## src/rtl/seq_gen_pkg.sv

```systemverilog
// seq_gen_pkg: shared definitions for the serial pattern generator.
//   state_t         - FSM state encoding (IDLE=00, SHIFT=01, GAP=10, DONE=11)
//   DEFAULT_PATTERN - pattern transmitted when the top is not overridden
package seq_gen_pkg;

  typedef enum logic [1:0] {
    ST_IDLE  = 2'b00,
    ST_SHIFT = 2'b01,
    ST_GAP   = 2'b10,
    ST_DONE  = 2'b11
  } state_t;

  localparam logic [3:0] DEFAULT_PATTERN = 4'b1011;

endpackage

```

## src/rtl/seq_gen_if.sv

```systemverilog
// seq_gen_if: request/serial-output bundle of the pattern generator.
//   start - request a transmission (master -> slave)
//   rpt   - extra frame count, frames sent = rpt+1 (master -> slave)
//   c     - serial data out (slave -> master)
//   valid - c carries a pattern bit (slave -> master)
//   busy  - transmission in progress, pattern and gap bits (slave -> master)
//   done  - one-cycle completion pulse (slave -> master)
interface seq_gen_if;
  logic       start;
  logic [3:0] rpt;
  logic       c;
  logic       valid;
  logic       busy;
  logic       done;

  modport master (output start, rpt, input c, valid, busy, done);
  modport slave  (input start, rpt, output c, valid, busy, done);
endinterface

```

## src/rtl/seq_gen_shreg.sv

```systemverilog
// seq_gen_shreg: parallel-load, MSB-out left shift register.
//   ck    - clock, rising edge
//   rs    - asynchronous reset, active-low; clears the register
//   load  - load din (has priority over shift)
//   shift - shift left by one, zero fill
//   din   - parallel load value
//   dout  - current MSB
// Zero fill means the register is all zeros once every loaded bit has been
// shifted out, so dout doubles as the idle-low serial output.
module seq_gen_shreg #(
  parameter int unsigned PAT_W = 4
) (
  input  logic             ck,
  input  logic             rs,
  input  logic             load,
  input  logic             shift,
  input  logic [PAT_W-1:0] din,
  output logic             dout
);

  logic [PAT_W-1:0] sr;

  // NOTE: sequential state uses non-blocking assignments so every flop
  // samples pre-edge values regardless of process ordering.
  always_ff @(posedge ck or negedge rs) begin
    if (!rs) begin
      sr <= '0;
    end else if (load) begin
      sr <= din;
    end else if (shift) begin
      sr <= {sr[PAT_W-2:0], 1'b0};
    end
  end

  assign dout = sr[PAT_W-1];

endmodule

```

## src/rtl/seq_gen.sv

```systemverilog
// seq_gen: repeating serial pattern generator.
//   ck  - clock, rising edge
//   rs  - asynchronous reset, active-low
//   bus - seq_gen_if slave: start/rpt in; c/valid/busy/done out (all registered)
// A start in IDLE sends PATTERN (MSB first) rpt+1 times, separated by GAP
// idle bit-times, then pulses done for one cycle and returns to IDLE.
module seq_gen
  import seq_gen_pkg::*;
#(
  parameter int unsigned      PAT_W   = 4,
  parameter logic [PAT_W-1:0] PATTERN = DEFAULT_PATTERN,
  parameter int unsigned      GAP     = 2
) (
  input logic      ck,
  input logic      rs,
  seq_gen_if.slave bus
);

  localparam logic [2:0] BIT_LAST = 3'(PAT_W - 1);
  localparam logic [2:0] GAP_LAST = 3'((GAP == 0) ? 0 : GAP - 1);

  state_t     state, state_d;
  logic [2:0] bit_cnt, bit_cnt_d;
  logic [2:0] gap_cnt, gap_cnt_d;
  logic [3:0] frame_cnt, frame_cnt_d;
  logic       load, shift;
  logic       valid_q, busy_q, done_q;
  logic       sr_out;

  seq_gen_shreg #(.PAT_W(PAT_W)) u_shreg (
    .ck   (ck),
    .rs   (rs),
    .load (load),
    .shift(shift),
    .din  (PATTERN),
    .dout (sr_out)
  );

  // NOTE: every signal written here gets a default first, so no path can
  // leave one unassigned and infer a latch.
  always_comb begin
    state_d     = state;
    bit_cnt_d   = bit_cnt;
    gap_cnt_d   = gap_cnt;
    frame_cnt_d = frame_cnt;
    load        = 1'b0;
    shift       = 1'b0;
    case (state)
      ST_IDLE: begin
        if (bus.start) begin
          state_d     = ST_SHIFT;
          load        = 1'b1;
          bit_cnt_d   = '0;
          frame_cnt_d = bus.rpt;
        end
      end
      ST_SHIFT: begin
        if (bit_cnt == BIT_LAST) begin
          bit_cnt_d = '0;
          if (frame_cnt == 4'd0) begin
            state_d = ST_DONE;
            shift   = 1'b1;      // clears the register so c goes low
          end else if (GAP != 0) begin
            state_d   = ST_GAP;
            shift     = 1'b1;
            gap_cnt_d = '0;
          end else begin
            // Back-to-back frame: reload on the last bit, no idle cycle.
            load        = 1'b1;
            frame_cnt_d = frame_cnt - 4'd1;
          end
        end else begin
          shift     = 1'b1;
          bit_cnt_d = bit_cnt + 3'd1;
        end
      end
      ST_GAP: begin
        if (gap_cnt == GAP_LAST) begin
          state_d     = ST_SHIFT;
          load        = 1'b1;
          gap_cnt_d   = '0;
          frame_cnt_d = frame_cnt - 4'd1;  // nonzero, else GAP is never entered
        end else begin
          gap_cnt_d = gap_cnt + 3'd1;
        end
      end
      ST_DONE: state_d = ST_IDLE;
      default: state_d = ST_IDLE;
    endcase
  end

  // Outputs are decoded from the next state and registered, so they line up
  // with the shift register contents in the same cycle.
  always_ff @(posedge ck or negedge rs) begin
    if (!rs) begin
      state     <= ST_IDLE;
      bit_cnt   <= '0;
      gap_cnt   <= '0;
      frame_cnt <= '0;
      valid_q   <= 1'b0;
      busy_q    <= 1'b0;
      done_q    <= 1'b0;
    end else begin
      state     <= state_d;
      bit_cnt   <= bit_cnt_d;
      gap_cnt   <= gap_cnt_d;
      frame_cnt <= frame_cnt_d;
      valid_q   <= (state_d == ST_SHIFT);
      busy_q    <= (state_d == ST_SHIFT) || (state_d == ST_GAP);
      done_q    <= (state_d == ST_DONE);
    end
  end

  assign bus.c     = sr_out;
  assign bus.valid = valid_q;
  assign bus.busy  = busy_q;
  assign bus.done  = done_q;

endmodule

```

## src/flat_wrapper.sv

```systemverilog
// flat-port wrapper written by rule: the top's interface ports become plain ports
module seq_gen_flat import seq_gen_pkg::*;
#(
  parameter int unsigned      PAT_W   = 4,
  parameter logic [PAT_W-1:0] PATTERN = DEFAULT_PATTERN,
  parameter int unsigned      GAP     = 2
)
  (ck, rs, bus_start, bus_rpt, bus_c, bus_valid, bus_busy, bus_done);
  seq_gen_if bus_i ();
  input logic ck;
  input logic rs;
  input wire logic [$bits(bus_i.start)-1:0] bus_start;
  input wire logic [$bits(bus_i.rpt)-1:0] bus_rpt;
  output wire logic [$bits(bus_i.c)-1:0] bus_c;
  output wire logic [$bits(bus_i.valid)-1:0] bus_valid;
  output wire logic [$bits(bus_i.busy)-1:0] bus_busy;
  output wire logic [$bits(bus_i.done)-1:0] bus_done;
  assign bus_i.start = bus_start;
  assign bus_i.rpt = bus_rpt;
  assign bus_c = bus_i.c;
  assign bus_valid = bus_i.valid;
  assign bus_busy = bus_i.busy;
  assign bus_done = bus_i.done;
  seq_gen #(.PAT_W(PAT_W), .PATTERN(PATTERN), .GAP(GAP)) u_core (.ck(ck), .rs(rs), .bus(bus_i));
endmodule
```

## config.mk

```make
export PLATFORM = ihp-sg13g2
export DESIGN_NAME = seq_gen_flat
export DESIGN_NICKNAME = d
export VERILOG_FILES = /design/src/rtl/seq_gen_pkg.sv /design/src/rtl/seq_gen_if.sv /design/src/rtl/seq_gen_shreg.sv /design/src/rtl/seq_gen.sv /design/src/flat_wrapper.sv
export SDC_FILE = /design/constraint.sdc
export NUM_CORES = 1
export LEC_CHECK = 0
export BUFFER_PORTS_ARGS = -buffer_cell sg13g2_buf_2
export CAP_MARGIN = 20
export CORE_AREA = 20 20 83 86
export CTS_CLUSTER_SIZE = 4
export DETAILED_ROUTE_END_ITERATION = 10
export DIE_AREA = 0 0 103 106
export PLACE_DENSITY_LB_ADDON = 0.3
export SYNTH_ARGS = -nofsm -noshare
export SYNTH_HDL_FRONTEND = slang
export SYNTH_HIERARCHICAL = 1
export SYNTH_SLANG_ARGS = --single-unit
export TNS_END_PERCENT = 5
```

## constraint.sdc

```tcl
create_clock -name ck -period 1.85 [get_ports ck]
set_input_delay 0.0925 -clock ck [delete_from_list [all_inputs] [get_ports ck]]
set_output_delay 0.0925 -clock ck [all_outputs]
set_load 0.02 [all_outputs]
```

## ihp-sg13g2_excerpts/config.mk

```make
# Some lines of ihp-sg13g2/config.mk
# The design's config.mk overrides what is set with ?=.
export DONT_USE_CELLS += \
sg13g2_lgcp_1 \
sg13g2_sighold \
sg13g2_slgcp_1 \
sg13g2_dfrbp_2
export IO_PLACER_V ?= Metal2
export IO_PLACER_H ?= Metal3
export CORE_MARGIN ?= 17.5
export PLACE_DENSITY ?= 0.65
export MIN_ROUTING_LAYER    ?= Metal2
export MAX_ROUTING_LAYER    ?= Metal5
```

## ihp-sg13g2_excerpts/tech.lef

```lef
# Some lines of ihp-sg13g2/lef/sg13g2_tech.lef
LAYER Metal2
  TYPE ROUTING ;
  DIRECTION VERTICAL ;
  PITCH 0.48 ;
  WIDTH 0.20 ;
END Metal2
LAYER Metal3
  TYPE ROUTING ;
  DIRECTION HORIZONTAL ;
  PITCH 0.42 ;
  WIDTH 0.20 ;
END Metal3
LAYER Metal4
  TYPE ROUTING ;
  DIRECTION VERTICAL ;
  PITCH 0.48 ;
  WIDTH 0.20 ;
END Metal4
LAYER Metal5
  TYPE ROUTING ;
  DIRECTION HORIZONTAL ;
  PITCH 0.42 ;
  WIDTH 0.20 ;
END Metal5
# Some lines of ihp-sg13g2/lef/sg13g2_stdcell.lef
SITE CoreSite
  CLASS CORE ;
  SIZE 0.48 BY 3.78 ;
END CoreSite
```

## ihp-sg13g2_excerpts/setRC.tcl

```tcl
# Some lines of ihp-sg13g2/setRC.tcl
# kohm/um and pF/um, for estimates until the routed wires are extracted.
set_layer_rc -layer Metal2 -resistance 2.53519E-03 -capacitance 1.69121E-04
set_layer_rc -layer Metal3 -resistance 1.54329E-03 -capacitance 1.82832E-04
set_layer_rc -layer Metal4 -resistance 6.31424E-04 -capacitance 1.66454E-04
set_layer_rc -layer Metal5 -resistance 6.84051E-04 -capacitance 8.57431E-05
set_wire_rc -signal -resistance 2.07259E-03 -capacitance 1.73072E-04
set_wire_rc -clock -resistance 2.48603E-03 -capacitance 1.44812E-04
```

## ihp-sg13g2_excerpts/cells.lib

```liberty
/* Parts of the Liberty data used for synthesis and timing (excerpt, values as in the source). It
   holds, for a selection of cell families, the type with the most instances after synthesis of the
   first run. It also covers part of the worst setup path after layout of the first run. Delay
   tables are given for some arcs of that path. Of an arc's conditions, only those that set its
   delay on the path are kept. Everything else is left out. */
/* ihp-sg13g2/lib/sg13g2_stdcell_typ_1p20V_25C.lib */
library (sg13g2_stdcell_typ_1p20V_25C) {
  delay_model : table_lookup;
  capacitive_load_unit (1,pf);
  leakage_power_unit : "1pW";
  time_unit : "1ns";
  voltage_unit : "1V";
  nom_temperature : 25;
  nom_voltage : 1.2;
  operating_conditions (sg13g2_stdcell_typ_1p20V_25C) {
    process : 1;
    temperature : 25;
    voltage : 1.2;
  }
  lu_table_template (TIMING_DELAY_7x7ds1) {
    variable_1 : input_net_transition;
    variable_2 : total_output_net_capacitance;
  }
  cell (sg13g2_and2_1) {
    area : 9.072;
    pin (X) {
      direction : "output";
      function : "(A*B)";
      timing () {
        related_pin : "B";
        timing_sense : positive_unate;
        timing_type : combinational;
        cell_rise (TIMING_DELAY_7x7ds1) {
          index_1 ("0.0186, 0.0966, 0.174, 0.3294, 0.6408, 1.263, 2.5074");
          index_2 ("0.001, 0.0234, 0.039, 0.0648, 0.108, 0.18, 0.3");
          values ( \
            "0.0708644, 0.139707, 0.183297, 0.254913, 0.374553, 0.573992, 0.906072", \
            "0.101782, 0.171414, 0.21506, 0.286705, 0.406499, 0.60576, 0.938076", \
            "0.12286, 0.19369, 0.237393, 0.309169, 0.428788, 0.628273, 0.960245", \
            "0.153264, 0.226618, 0.270243, 0.341977, 0.461873, 0.661303, 0.993491", \
            "0.194895, 0.275986, 0.319144, 0.390797, 0.510158, 0.709518, 1.04161", \
            "0.249501, 0.343695, 0.388548, 0.460117, 0.57928, 0.778562, 1.11102", \
            "0.321032, 0.436225, 0.485923, 0.559083, 0.679413, 0.879465, 1.2122" \
          );
        }
      }
    }
    pin (A) {
      direction : "input";
      capacitance : 0.00254256;
      rise_capacitance : 0.00254437;
      fall_capacitance : 0.00254074;
    }
    pin (B) {
      direction : "input";
      capacitance : 0.00253612;
      rise_capacitance : 0.0025895;
      fall_capacitance : 0.00248274;
    }
  }
  cell (sg13g2_dfrbpq_1) {
    area : 48.9888;
    cell_leakage_power : 510.516;
    pin (Q) {
      direction : "output";
      function : "IQ";
    }
    pin (CLK) {
      direction : "input";
      capacitance : 0.00276968;
      rise_capacitance : 0.00296935;
      fall_capacitance : 0.00253673;
    }
    pin (D) {
      direction : "input";
      capacitance : 0.00141962;
      rise_capacitance : 0.00140953;
      fall_capacitance : 0.00142972;
    }
    pin (RESET_B) {
      direction : "input";
      capacitance : 0.00508666;
      rise_capacitance : 0.00509659;
      fall_capacitance : 0.00507838;
    }
    ff (IQ,IQN) {
      clear : "RESET_B'";
      clocked_on : "CLK";
      next_state : "D";
    }
  }
  cell (sg13g2_mux2_1) {
    area : 18.144;
    pin (X) {
      direction : "output";
      function : "(!S*A0)+(S*A1)";
      timing () {
        related_pin : "S";
        timing_sense : negative_unate;
        timing_type : combinational;
        when : "(A0 * !A1)";
        cell_fall (TIMING_DELAY_7x7ds1) {
          index_1 ("0.0186, 0.0966, 0.174, 0.3294, 0.6408, 1.263, 2.5074");
          index_2 ("0.001, 0.0234, 0.039, 0.0648, 0.108, 0.18, 0.3");
          values ( \
            "0.138607, 0.204684, 0.240811, 0.299048, 0.395457, 0.555442, 0.821987", \
            "0.171992, 0.237997, 0.274246, 0.332492, 0.428918, 0.58914, 0.855724", \
            "0.193266, 0.259153, 0.295551, 0.353757, 0.450214, 0.610351, 0.876965", \
            "0.223782, 0.289763, 0.326061, 0.384371, 0.480781, 0.640974, 0.90745", \
            "0.268417, 0.334422, 0.370815, 0.429111, 0.525507, 0.685743, 0.952196", \
            "0.330238, 0.396961, 0.433315, 0.491585, 0.588106, 0.748273, 1.01484", \
            "0.412935, 0.481315, 0.517845, 0.576458, 0.672935, 0.833431, 1.0999" \
          );
        }
      }
    }
    pin (A0) {
      direction : "input";
      capacitance : 0.00278055;
      rise_capacitance : 0.00282301;
      fall_capacitance : 0.00273808;
    }
    pin (A1) {
      direction : "input";
      capacitance : 0.00288461;
      rise_capacitance : 0.0029269;
      fall_capacitance : 0.00284232;
    }
    pin (S) {
      direction : "input";
      capacitance : 0.00505031;
      rise_capacitance : 0.00509659;
      fall_capacitance : 0.00500403;
    }
  }
  cell (sg13g2_nand2_1) {
    area : 7.2576;
    cell_leakage_power : 81.2456;
    pin (Y) {
      direction : "output";
      function : "!(A*B)";
    }
    pin (A) {
      direction : "input";
      capacitance : 0.00288593;
      rise_capacitance : 0.00292764;
      fall_capacitance : 0.00284422;
    }
    pin (B) {
      direction : "input";
      capacitance : 0.00297812;
      rise_capacitance : 0.00309603;
      fall_capacitance : 0.0028602;
    }
  }
  cell (sg13g2_nor2_1) {
    area : 7.2576;
    cell_leakage_power : 82.9235;
    pin (Y) {
      direction : "output";
      function : "!(A+B)";
    }
    pin (A) {
      direction : "input";
      capacitance : 0.00304068;
      rise_capacitance : 0.00301218;
      fall_capacitance : 0.00306918;
    }
    pin (B) {
      direction : "input";
      capacitance : 0.00291906;
      rise_capacitance : 0.00299277;
      fall_capacitance : 0.00284534;
    }
  }
  cell (sg13g2_nor2_2) {
    area : 10.8864;
    pin (Y) {
      direction : "output";
      function : "!(A+B)";
      timing () {
        related_pin : "A";
        timing_sense : negative_unate;
        timing_type : combinational;
        cell_rise (TIMING_DELAY_7x7ds1) {
          index_1 ("0.0186, 0.0966, 0.174, 0.3294, 0.6408, 1.263, 2.5074");
          index_2 ("0.001, 0.0234, 0.039, 0.0648, 0.108, 0.18, 0.3");
          values ( \
            "0.0393946, 0.106203, 0.15156, 0.226241, 0.351065, 0.55913, 0.905332", \
            "0.0627281, 0.136898, 0.183051, 0.258155, 0.383367, 0.591488, 0.938075", \
            "0.0745904, 0.16073, 0.209575, 0.286174, 0.411712, 0.620061, 0.966714", \
            "0.0886413, 0.198483, 0.254663, 0.338018, 0.468399, 0.678387, 1.02547", \
            "0.103554, 0.253653, 0.325128, 0.424193, 0.570256, 0.792368, 1.14477", \
            "0.12346, 0.326083, 0.422011, 0.551189, 0.728166, 0.984079, 1.36435", \
            "0.151259, 0.4223, 0.551574, 0.725507, 0.961217, 1.27751, 1.72753" \
          );
        }
      }
    }
    pin (A) {
      direction : "input";
      capacitance : 0.00580332;
      rise_capacitance : 0.0057576;
      fall_capacitance : 0.00584904;
    }
    pin (B) {
      direction : "input";
      capacitance : 0.00560432;
      rise_capacitance : 0.00575112;
      fall_capacitance : 0.00545751;
    }
  }
  cell (sg13g2_o21ai_1) {
    area : 9.072;
    cell_leakage_power : 126.64;
    pin (Y) {
      direction : "output";
      function : "!((A1+A2)*B1)";
    }
    pin (A1) {
      direction : "input";
      capacitance : 0.00337155;
      rise_capacitance : 0.00346418;
      fall_capacitance : 0.00327892;
    }
    pin (A2) {
      direction : "input";
      capacitance : 0.0033406;
      rise_capacitance : 0.00352754;
      fall_capacitance : 0.00315366;
    }
    pin (B1) {
      direction : "input";
      capacitance : 0.00320963;
      rise_capacitance : 0.00329962;
      fall_capacitance : 0.00311964;
    }
  }
}
```

==> The excerpt's cells in the synthesized netlist of the first run <==
{ "synth_cells_by_type": {"columns": ["cell_type", "n", "total_area_um2"], "rows": [
  ["dfrbpq_1", 19, 930.8],
  ["o21ai_1", 12, 108.9],
  ["nor2_1", 10, 72.6],
  ["nand2_1", 8, 58.1],
  ["mux2_1", 7, 127.0],
  ["nor2_2", 1, 10.9],
  ["and2_1", 1, 9.1],
  ["types not in the excerpt (24)", 50, 522.4],
  ["all cells", 108, 1839.7]
]} }

==> Slew, load and delay along the final worst setup path of the first run <==
With extracted wires. A load is pins plus wire; the timer also models wire resistance, so a delay can differ from the table's value at that load.
{ "layout_path_start": {"path_type": "register -> register", "launch_clock_arrival_ns": 0.1831} }
{ "layout_arcs": {"columns": ["cell_type", "pins", "edges", "wire_delay_in_ns", "in_slew_ns", "fanout", "load_pF", "cell_delay_ns"], "rows": [
  ["dfrbpq_1", "CLK -> Q", "rise -> fall", 0.0000, 0.0549, 4, 0.0198, 0.2176],
  ["nor2_2", "A -> Y", "fall -> rise", 0.0003, 0.0684, 3, 0.0110, 0.0863],
  ["and2_1", "B -> X", "rise -> rise", 0.0000, 0.0668, 6, 0.0265, 0.1680],
  ["nand2_1", "B -> Y", "rise -> fall", 0.0001, 0.1158, 1, 0.0037, 0.0765],
  ["a21oi_1", "A1 -> Y", "fall -> rise", 0.0000, 0.0504, 5, 0.0264, 0.2090],
  ["mux2_1", "S -> X", "rise -> fall", 0.0003, 0.2412, 1, 0.0017, 0.2085]
]} }
{ "layout_path_end": {"arrival_ns": 1.1499, "t_required_ns": 1.9176, "setup_slack_ns": 0.7676} }

==> key figures, run 1 <==
Critical path
  • Worst path required time: 1920 ps
  • CP Max Fanout: 6
  • Setup CP Type: reg2reg
  • CP Launch Type: register
  • Worst setup EP type: register
  • CP Data Arrival Time: 1150 ps

CTS
  • Maximum clock path buffer count: 2
  • Clk Latency, worst-skew pair: 190 ps
  • Post-CTS Resized: 0
  • TritonCTS clock tree: done
  • Clock sinks: 19
  • Post-CTS Setup Bufs: 0
  • Depth of the CTS H-tree: 2
  • Clk slew on worst S/H paths: 50 ps
  • Hold Buf Count CTS: 0
  • CTS Buf Count: 5
  • Root cell of the clock tree: buf_2

Yosys
  • Syn. warnings: 5
  • Synth top area share: 0.506
  • Mapped Area: 0.00184 mm^2
  • Mapped Avg Cell Area: 17.0 um^2
  • Number of synthesized register bits: 19
  • Area leader, netlist: dfrbpq_1
  • Synth top area cells: dfrbpq_1 51%, mux2_1 6.9%, o21ai_1 5.9%
  • Netlist cell types: 31
  • Seq/Total Area, Yosys: 0.506
  • Cells after Synth: 108

Cells and area
  • Share of layout cells above drive strength 1: 0.157
  • Final nets: 135
  • Inserted Diodes: 0
  • P&R area growth vs syn: 7.40%
  • Final core utilization: 0.524
  • Fill count: 220

Global route
  • Vias in the first global route: 825
  • Largest net degree at the start of global routing: 9
  • Final global-route overflow total: 0
  • GRT Util Overall: 0.0396
  • First-pass GRT wire length: 4.72 mm
  • Initial antenna violation count: 0

STA
  • Worst Max-Slew Pin Slew: 241 ps
  • Setup Skew: 13.9 ps
  • Final Hold Viols: 0
  • Final hold slack: 89.6 ps
  • Worst slew margin: 0.904
  • Max Clk Rate: 924 MHz
  • Tmin final: 1080 ps
  • Final setup violation count: 0
  • Final Cycle Share: 0.585
  • Max-fanout violation count: 0
  • Post-layout worst setup margin: 768 ps
  • TNS Setup: 0 ps
  • Fin. max-slew vios: 0
  • RSZ-0062 raised after global routing: no

Floorplan
  • Chip height: 106 um
  • # Taps: 0
  • Die width: 103 um
  • Starting density of the core: 0.488
  • Die area: 0.0109 mm^2
  • Core footprint: 0.00377 mm^2
  • Cell row count: 16
  • Io pins: 11

Hold path
  • HP Class: in2reg

Detailed routing
  • Final ANT Viol Nets: 0
  • Routed len/inst: 22.3 um
  • DRT Wirelength: 2.83 mm
  • Starting DRT DRC Count: 68
  • Vias: 804
  • DRC: 0
  • Detailed Routing Iterations Pass 1: 4
  • Via density: 6.33

Power and ir drop
  • Power Total: 1.43 mW
  • Peak VDD IR: 5.21 mV
  • Pwr/cell area: 723 mW/mm^2
  • Static leakage: 119 nW

Status
  • Outcome: completed

Placed design
  • Pre-CTS setup slack: 793 ps
  • IO Port Bufs: 10
  • Global placement routability congestion: 0.478
  • Hpwl dp: 2.21 mm

Run
  • Max Cap Violations: 0
==> cells by family (layout without fill, tap and decap cells) <==
kind of cell / Yosys count / count (layout) / share of synthesized area
compound gates: 24 / 24 / 0.131
xor+xnor: 1 / 1 / 0.00789
buf+inv: 10 / 27 / 0.0483
flops: 19 / 19 / 0.506
mux: 7 / 7 / 0.0690
other cells: 2 / 4 / 0.00789
simple gates: 45 / 45 / 0.230
==> per-stage QoR <==
stage | cell area [um^2] | std cells
after floorplan | 1850 | 110
after global placement | 1930 | 121
final | 1980 | 127
after detailed placement | 1930 | 121
after CTS | 1980 | 127
after global routing | 1980 | 127
==> layer usage <==
| layer | global-route usage | vias up | wire length (um) |
|---|---|---|---|
| Metal5 | 0 | - | 0 |
| Metal4 | 0 | 0 | 102 |
| Metal3 | 0.0655 | 22 | 1340 |
| Metal2 | 0.0975 | 360 | 1400 |
| Metal1 | - | 422 | - |
==> state kept, by name, summed over array words and instances, names as in the netlist <==
signal and cells:
u_core/frame_cnt 4, u_core/u_shreg/sr 4, u_core/bus.done 1, u_core/bit_cnt 3
u_core/state 2, u_core/bus.busy 1, u_core/bus.valid 1, u_core/gap_cnt 3
==> cell usage after synthesis, drive strengths merged <==
library cell / instances
nor2: 11
nand2b: 5
o21ai: 12
or2: 1
buf: 4
a21oi: 5
inv: 6
tielo: 1
nor2b: 4
nand2: 8
and3: 1
a22oi: 3
and2: 1
and4: 1
mux2: 7
xor2: 1
a221oi: 2
nand3: 3
nor3: 6
nand3b: 1
or4: 1
dfrbpq: 19
nand4: 1
a21o: 2
nor4: 1
tiehi: 1
==> layout make-up <==
cell class              count  area, um^2  share of cell area
clock buffers               5        45.4              0.0230
clock inverters             1        5.44             0.00275
inverters                   6        32.7              0.0165
multi-input cells          77         806               0.408
flip-flops and latches     19         931               0.471
tie cells                   4        29.0              0.0147
repair buffers             15         127              0.0643
==> cell usage in the layout (no fill, tap or decap), drive strengths merged, types with 2 or more instances in the layout <==
cell,netlist,final
nand2,8,8
a221oi,2,2
a21oi,5,5
a22oi,3,3
nor2,11,11
buf,4,20
o21ai,12,12
a21o,2,2
nor2b,4,4
dfrbpq,19,19
nand3,3,3
inv,6,7
nor3,6,6
tiehi,1,3
mux2,7,7
nand2b,5,5
==> final timing paths <==
kind / from / endpoint / slack, ps / depth (start not counted)
setup / recovery: u_core/gap_cnt[1]$_DFFE_PN0P_ / u_core/u_shreg/sr[2]$_DFFE_PN0P_ / 770 / 5
max in group asynchronous: rs / u_core/bus.done$_DFF_PN0_ / 1460 / 2
setup reg to reg: u_core/gap_cnt[1]$_DFFE_PN0P_ / u_core/u_shreg/sr[2]$_DFFE_PN0P_ / 770 / 5
hold reg to reg: u_core/bit_cnt[2]$_DFFE_PN0P_ / u_core/bit_cnt[2]$_DFFE_PN0P_ / 290 / 1
min in group asynchronous: rs / u_core/frame_cnt[2]$_DFFE_PN0P_ / 140 / 1
hold / removal: bus_rpt[2] / u_core/frame_cnt[2]$_DFFE_PN0P_ / 90 / 3
==> worst max-delay path, cell delays in order, from the launching register on <==
cell and delay, ps:
dfrbpq_1 220, nor2_2 90, and2_1 170, nand2_1 80
a21oi_1 210, mux2_1 210
==> power by group <==
group / internal [mW] / switching, mW / total, mW
Combinational: 0.209 / 0.224 / 0.433
Sequential: 0.761 / 0.0962 / 0.857
Clock: 0.0553 / 0.0835 / 0.139
(Power assumes the default switching activity.)
==> inputs of run 2 (changes only) <==
==> constraint.sdc (replaced) <==
create_clock -name ck -period 0.9 [get_ports ck]
set_input_delay 0.045 -clock ck [delete_from_list [all_inputs] [get_ports ck]]
set_output_delay 0.045 -clock ck [all_outputs]
set_load 0.02 [all_outputs]
==> key figures, run 2 (synthesized netlist as in run 1, its figures left out) <==
CTS
  • TritonCTS clock tree: done
  • Maximum clock path buffer count: 2 (unchanged)
  • CTS Buf Count: 5 (unchanged)
  • Depth of the CTS H-tree: 2 (unchanged)
  • Root cell of the clock tree: buf_2
  • Clock sinks: 19 (unchanged)
  • Hold Buf Count CTS: 0 (unchanged)
  • Clk Latency, worst-skew pair: 190 ps (about the same)
  • Clk slew on worst S/H paths: 70 ps (+20 ps)

Global route
  • Vias in the first global route: 860 (+4.2%)
  • Largest net degree at the start of global routing: 9 (unchanged)
  • GRT Util Overall: 0.0425 (+0.00289)
  • GR Util Metal2: 0.109 (+0.0115)
  • First-pass GRT wire length: 4.95 mm (+4.9%)
  • Most Crowded Layer GR: Metal2
  • Metal4 global-route usage: 0 (unchanged)
  • Metal3 Usage GRT: 0.0671 (+0.00165)
  • Final global-route overflow total: 0 (unchanged)
  • Initial antenna violation count: 0 (unchanged)

STA
  • TNS Setup: 0 ps (unchanged)
  • Max-fanout violation count: 0 (unchanged)
  • Worst Max-Slew Pin Slew: 218 ps (-23.6 ps)
  • Post-layout worst setup margin: 13.5 ps (-754 ps)
  • Final setup violation count: 0 (unchanged)
  • Worst slew margin: 0.913 (+0.00941)
  • Final Cycle Share: 0.985 (+0.400)
  • Setup Skew: 10.1 ps (-3.75 ps)
  • RSZ-0062 raised after global routing: yes
  • Max Clk Rate: 1130 MHz (+22%)
  • Tmin final: 886 ps (-196 ps)
  • Final Hold Viols: 0 (unchanged)
  • Fin. max-slew vios: 0 (unchanged)

Run
  • Max Cap Violations: 0 (unchanged)

Cells and area
  • Fill count: 202 (-8.2%)
  • Most frequent cells in the layout: 22 x buf_2, 20 x buf_1, 15 x dfrbpq_1
  • Regs by FF count: u_core/frame_cnt (4), u_core/u_shreg/sr (4)
  • Share of layout cells above drive strength 1: 0.253 (+0.0959)
  • Final nets: 156 (+16%)
  • Most common cell after layout, fill and taps aside: buf_2
  • Inserted Diodes: 0 (unchanged)
  • Final core utilization: 0.583 (+0.0596)
  • P&R area growth vs syn: 19.6%

Critical path
  • CP Data Arrival Time: 970 ps (-180 ps)
  • Stages on the worst setup path: 5 (unchanged)
  • Worst-path cell chain: nor2_2 -> and2_2 -> nand2_2 -> a21oi_2 -> mux2_1
  • Crit path buf inv count: 0 (unchanged)
  • Critical-path top delay cell: dfrbpq_2
  • CP Max Fanout: 5 (-1)
  • Top Family by Delay on Critical Path: simple AND/OR/NAND/NOR gates
  • Worst setup EP type: register
  • Worst path required time: 980 ps (-940 ps)
  • Slowest cell delay on critical path: 200 ps (-20 ps)
  • Setup CP Type: reg2reg
  • CP Launch Type: register
  • Worst R2R Path Depth: 5 (unchanged)

Power and ir drop
  • Peak VDD IR: 11.1 mV (+110%)
  • Combinational power share: 0.345 (+0.042)
  • Fraction of power consumed by the clock network: 0.104 (+0.007)
  • Switching pwr: 0.884 mW (+120%)
  • Internal power: 2.27 mW (+120%)
  • Sw frac: 0.280 (-0.00210)
  • Share of power burned in registers: 0.551 (-0.049)
  • Static leakage: 109 nW (-8.2%)
  • Pwr/cell area: 1430 mW/mm^2 (+98%)

Detailed routing
  • Starting DRT DRC Count: 68 (unchanged)
  • Detailed Routing Iterations Pass 1: 4 (unchanged)
  • Routed len/inst: 20.4 um (-8.6%)
  • Final ANT Viol Nets: 0 (unchanged)
  • Vias: 885 (+10%)
  • Via density: 5.90 (-6.8%)
  • DRC: 0 (unchanged)
  • DRT Wirelength: 3.06 mm (+7.9%)

Floorplan
  • Chip height: 106 um (unchanged)
  • # Taps: 0 (unchanged)
  • Core footprint: 0.00377 mm^2 (unchanged)
  • Cell row count: 16 (unchanged)
  • Io pins: 11 (unchanged)
  • Die area: 0.0109 mm^2 (unchanged)
  • Starting density of the core: 0.488 (unchanged)
  • Die width: 103 um (unchanged)

Hold path
  • HP Class: in2reg
  • WHS Path Cells: 3 (unchanged)

Placed design
  • IO Port Bufs: 10 (unchanged)
  • Pre-CTS setup slack: -14.0 ps (-807 ps)
  • Global placement routability congestion: 0.484 (+1.2%)
  • Hpwl dp: 2.33 mm (+5.5%)

Status
  • Outcome: completed
run 2: cell types whose count changed in the layout (fill, tap and decap cells not counted), sizes merged:
| cell | delta |
|---|---|
| buf | +23 |
run 2: layout make-up:
class / instances / area [um^2] / share of cell area
timing repair buffer: 36 / 308 / 0.140
clock inverter: 1 / 5.44 / 0.00247
tie: 4 / 29.0 / 0.0132
multi-input combinational: 77 / 826 / 0.375
inverter: 6 / 34.5 / 0.0157
sequential: 19 / 938 / 0.426
clock buffer: 7 / 59.9 / 0.0272
run 2: final timing paths:
kind,slack (ps),startpoint,to
setup / recovery,10,u_core/gap_cnt[1]$_DFFE_PN0P_,u_core/u_shreg/sr[2]$_DFFE_PN0P_
hold / removal,30,bus_rpt[2],u_core/frame_cnt[2]$_DFFE_PN0P_
setup reg to reg,10,u_core/gap_cnt[1]$_DFFE_PN0P_,u_core/u_shreg/sr[2]$_DFFE_PN0P_
hold reg to reg,280,u_core/bit_cnt[2]$_DFFE_PN0P_,u_core/bit_cnt[2]$_DFFE_PN0P_
max in group asynchronous,540,rs,u_core/frame_cnt[3]$_DFFE_PN0P_
min in group asynchronous,70,rs,u_core/frame_cnt[0]$_DFFE_PN0P_
run 2: worst register-to-register path, stage delays in order (launching register included):
cell and delay (ps):
dfrbpq_2 200, nor2_2 70, and2_2 130, nand2_2 60, a21oi_2 130, mux2_1 190
run 2: power by group through the flow:
stage	sequential, mW	clock (mW)	combinational (mW)
after floorplan	1.74	0	0.780
after global placement	1.73	0	1.00
after detailed placement	1.75	0	1.02
after CTS	1.73	0.339	1.03
after global routing	1.76	0.377	1.21
final	1.74	0.328	1.09
run 2: stage by stage:
stage | cell area [um^2] | cells | total power, mW | hold WS, ps
2_1_floorplan | 1880 | 110 | 2.52 | 142
3_3_place_gp | 2060 | 138 | 2.74 | 237
3_5_place_dp | 2060 | 138 | 2.77 | 236
4_1_cts | 2130 | 146 | 3.10 | 24.7
5_1_grt | 2200 | 150 | 3.35 | 25.1
6_report | 2200 | 150 | 3.16 | 27.3
run 2: what timing repair did:
action | CTS | global route
setup endpoints to repair | 4 | 12
pin swaps | 0 | 6
resized for setup | 2 | 11
setup buffers | 0 | 4
run 2: layer usage:
metal | wire, um | part of all wire
Metal2 | 1550 | 0.51
Metal4 | 136 | 0.044
Metal3 | 1370 | 0.45
Metal5 | 0 | 0
==> inputs of run 3 (changes only) <==
==> constraint.sdc (replaced) <==
create_clock -name ck -period 0.8 [get_ports ck]
set_input_delay 0.04 -clock ck [delete_from_list [all_inputs] [get_ports ck]]
set_output_delay 0.04 -clock ck [all_outputs]
set_load 0.02 [all_outputs]
==> key figures, run 3 (synthesized netlist as in run 1, its figures left out) <==
Cells and area
  • Share of layout cells above drive strength 1: 0.268 (+0.0150)
  • Regs by FF count: u_core/frame_cnt (4), u_core/u_shreg/sr (4)
  • Non-filler cells, final: 164 (+9.3%)
  • Area of the multi-input gates: 842 um^2 (+2.0%)
  • Fill count: 208 (+3.0%)
  • Most common cell after layout, fill and taps aside: buf_1
  • FF+latch area: 940 um^2 (+0.19%)
  • Final core utilization: 0.622 (+0.0389)
  • Inserted Diodes: 0 (unchanged)
  • Most frequent cells in the layout: 32 x buf_1, 22 x buf_2, 14 x dfrbpq_1
  • Final nets: 170 (+9.0%)
  • P&R area growth vs syn: 27.6%

Detailed routing
  • Starting DRT DRC Count: 66 (-2.9%)
  • Detailed Routing Iterations Pass 1: 4 (unchanged)
  • DRC: 0 (unchanged)
  • Final ANT Viol Nets: 0 (unchanged)
  • Routed len/inst: 19.9 um (-2.2%)
  • DRT Wirelength: 3.27 mm (+6.9%)
  • Via density: 5.55 (-6.0%)
  • Vias: 910 (+2.8%)

Power and ir drop
  • Pwr/cell area: 1590 mW/mm^2 (+11%)
  • Static leakage: 101 nW (-7.2%)
  • Peak VDD IR: 12.0 mV (+7.9%)
  • Power Total: 3.74 mW (+19%)

STA
  • Tmin final: 853 ps (-33.7 ps)
  • Final setup violation count: 14 (+14)
  • Final Cycle Share: 1.07 (+0.0810)
  • Setup Skew: 17.2 ps (+7.10 ps)
  • Max-fanout violation count: 0 (unchanged)
  • Final Hold Viols: 0 (unchanged)
  • Fin. max-slew vios: 0 (unchanged)
  • Worst slew margin: 0.935 (+0.0222)
  • RSZ-0062 raised after global routing: yes
  • Worst Max-Slew Pin Slew: 162 ps (-55.5 ps)
  • Max Clk Rate: 1170 MHz (+3.9%)
  • Post-layout worst setup margin: -52.8 ps (-66.3 ps)

Global route
  • GRT Util Overall: 0.0453 (+0.00279)
  • Largest net degree at the start of global routing: 9 (unchanged)
  • Final global-route overflow total: 0 (unchanged)
  • Metal3 Usage GRT: 0.0668 (-0.000329)
  • First-pass GRT wire length: 5.28 mm (+6.8%)
  • Most Crowded Layer GR: Metal2
  • GR Util Metal2: 0.123 (+0.0138)
  • Vias in the first global route: 918 (+6.7%)
  • Metal4 global-route usage: 0 (unchanged)
  • Initial antenna violation count: 0 (unchanged)

Placed design
  • Hpwl dp: 2.52 mm (+8.0%)
  • Pre-CTS setup slack: -54.3 ps (-40.3 ps)
  • IO Port Bufs: 10 (unchanged)
  • Dpl cells: 154 (+12%)
  • Global placement routability congestion: 0.484 (+0.12%)

CTS
  • TritonCTS clock tree: done
  • CTS Buf Count: 5 (unchanged)
  • Clk slew on worst S/H paths: 70 ps (about the same)
  • Clock sinks: 19 (unchanged)
  • Maximum clock path buffer count: 2 (unchanged)
  • Depth of the CTS H-tree: 2 (unchanged)
  • Clk Latency, worst-skew pair: 200 ps (about the same)
  • Root cell of the clock tree: buf_2

Critical path
  • Crit path buf inv count: 0 (unchanged)
  • CP Data Arrival Time: 940 ps (-30 ps)
  • Top Family by Delay on Critical Path: simple AND/OR/NAND/NOR gates
  • Slowest cell delay on critical path: 200 ps (about the same)
  • Worst path required time: 890 ps (-90 ps)
  • CP Max Fanout: 5 (unchanged)
  • Worst setup EP type: register
  • Worst-path cell chain: nor2_2 -> and2_2 -> nand2_2 -> a21oi_2 -> mux2_1
  • Critical-path top delay cell: dfrbpq_2
  • CP Launch Type: register
  • Setup CP Type: reg2reg

Floorplan
  • Die area: 0.0109 mm^2 (unchanged)
  • # Taps: 0 (unchanged)
  • Die width: 103 um (unchanged)
  • Core footprint: 0.00377 mm^2 (unchanged)
  • Cell row count: 16 (unchanged)
  • Chip height: 106 um (unchanged)
  • Io pins: 11 (unchanged)
  • Starting density of the core: 0.488 (unchanged)

Hold path
  • HP Class: in2reg

Run
  • Max Cap Violations: 0 (unchanged)

Status
  • Violated checks: negative setup slack
  • Outcome: complete, but fails checks
## run 3: worst register-to-register path, stage by stage, from the launching register on
cell	delay [ps]
dfrbpq_2	200
nor2_2	60
and2_2	110
nand2_2	50
a21oi_2	140
mux2_1	190
## run 3: cell type report
cell class / instances / share of cell area
tie cells: 4 / 0.0124
clock inverters: 1 / 0.00232
inverters: 6 / 0.0155
clock buffers: 7 / 0.0255
flip-flops and latches: 19 / 0.400
repair buffers: 50 / 0.185
multi-input cells: 77 / 0.359
## run 3: what timing repair did
action / 4_1_cts / 5_1_grt
endpoints found under the hold margin: 0 / 1
resized for setup: 11 / 5
hold buffers: 0 / 1
setup buffers: 1 / 0
pin swaps: 13 / 4
setup endpoints to repair: 13 / 17
## run 3: per-stage QoR
stage / area, um^2 / setup TNS, ps / hold WS [ps]
after floorplan: 1880 / -216 / 137
after global placement: 2200 / -169 / 227
after detailed placement: 2200 / -327 / 229
after CTS: 2320 / -241 / 16.9
after global routing: 2350 / -1240 / 8.76
final: 2350 / -301 / 23.4
## run 3: where the power goes
group	switching, mW	internal (mW)
combinational	0.690	0.753
sequential	0.152	1.77
clock	0.221	0.156
total	1.06	2.68
## run 3: worst paths after layout
kind,startpoint,end,slack [ps],depth (start not counted)
worst min register to register,u_core/bit_cnt[2]$_DFFE_PN0P_,u_core/bit_cnt[2]$_DFFE_PN0P_,280,1
max in group asynchronous,rs,u_core/bit_cnt[2]$_DFFE_PN0P_,500,2
worst max register to register,u_core/gap_cnt[2]$_DFFE_PN0P_,u_core/u_shreg/sr[2]$_DFFE_PN0P_,-50,5
worst max-delay path,u_core/gap_cnt[2]$_DFFE_PN0P_,u_core/u_shreg/sr[2]$_DFFE_PN0P_,-50,5
min in group asynchronous,rs,u_core/frame_cnt[3]$_DFFE_PN0P_,90,1
worst min-delay path,bus_rpt[1],u_core/frame_cnt[1]$_DFFE_PN0P_,20,3
## run 3: metal layers
metal	wire length, um	part of all wire	up-vias
Metal5	0	0	-
Metal4	112	0.034	0
Metal3	1380	0.42	24
Metal2	1780	0.54	390
Metal1	-	-	496
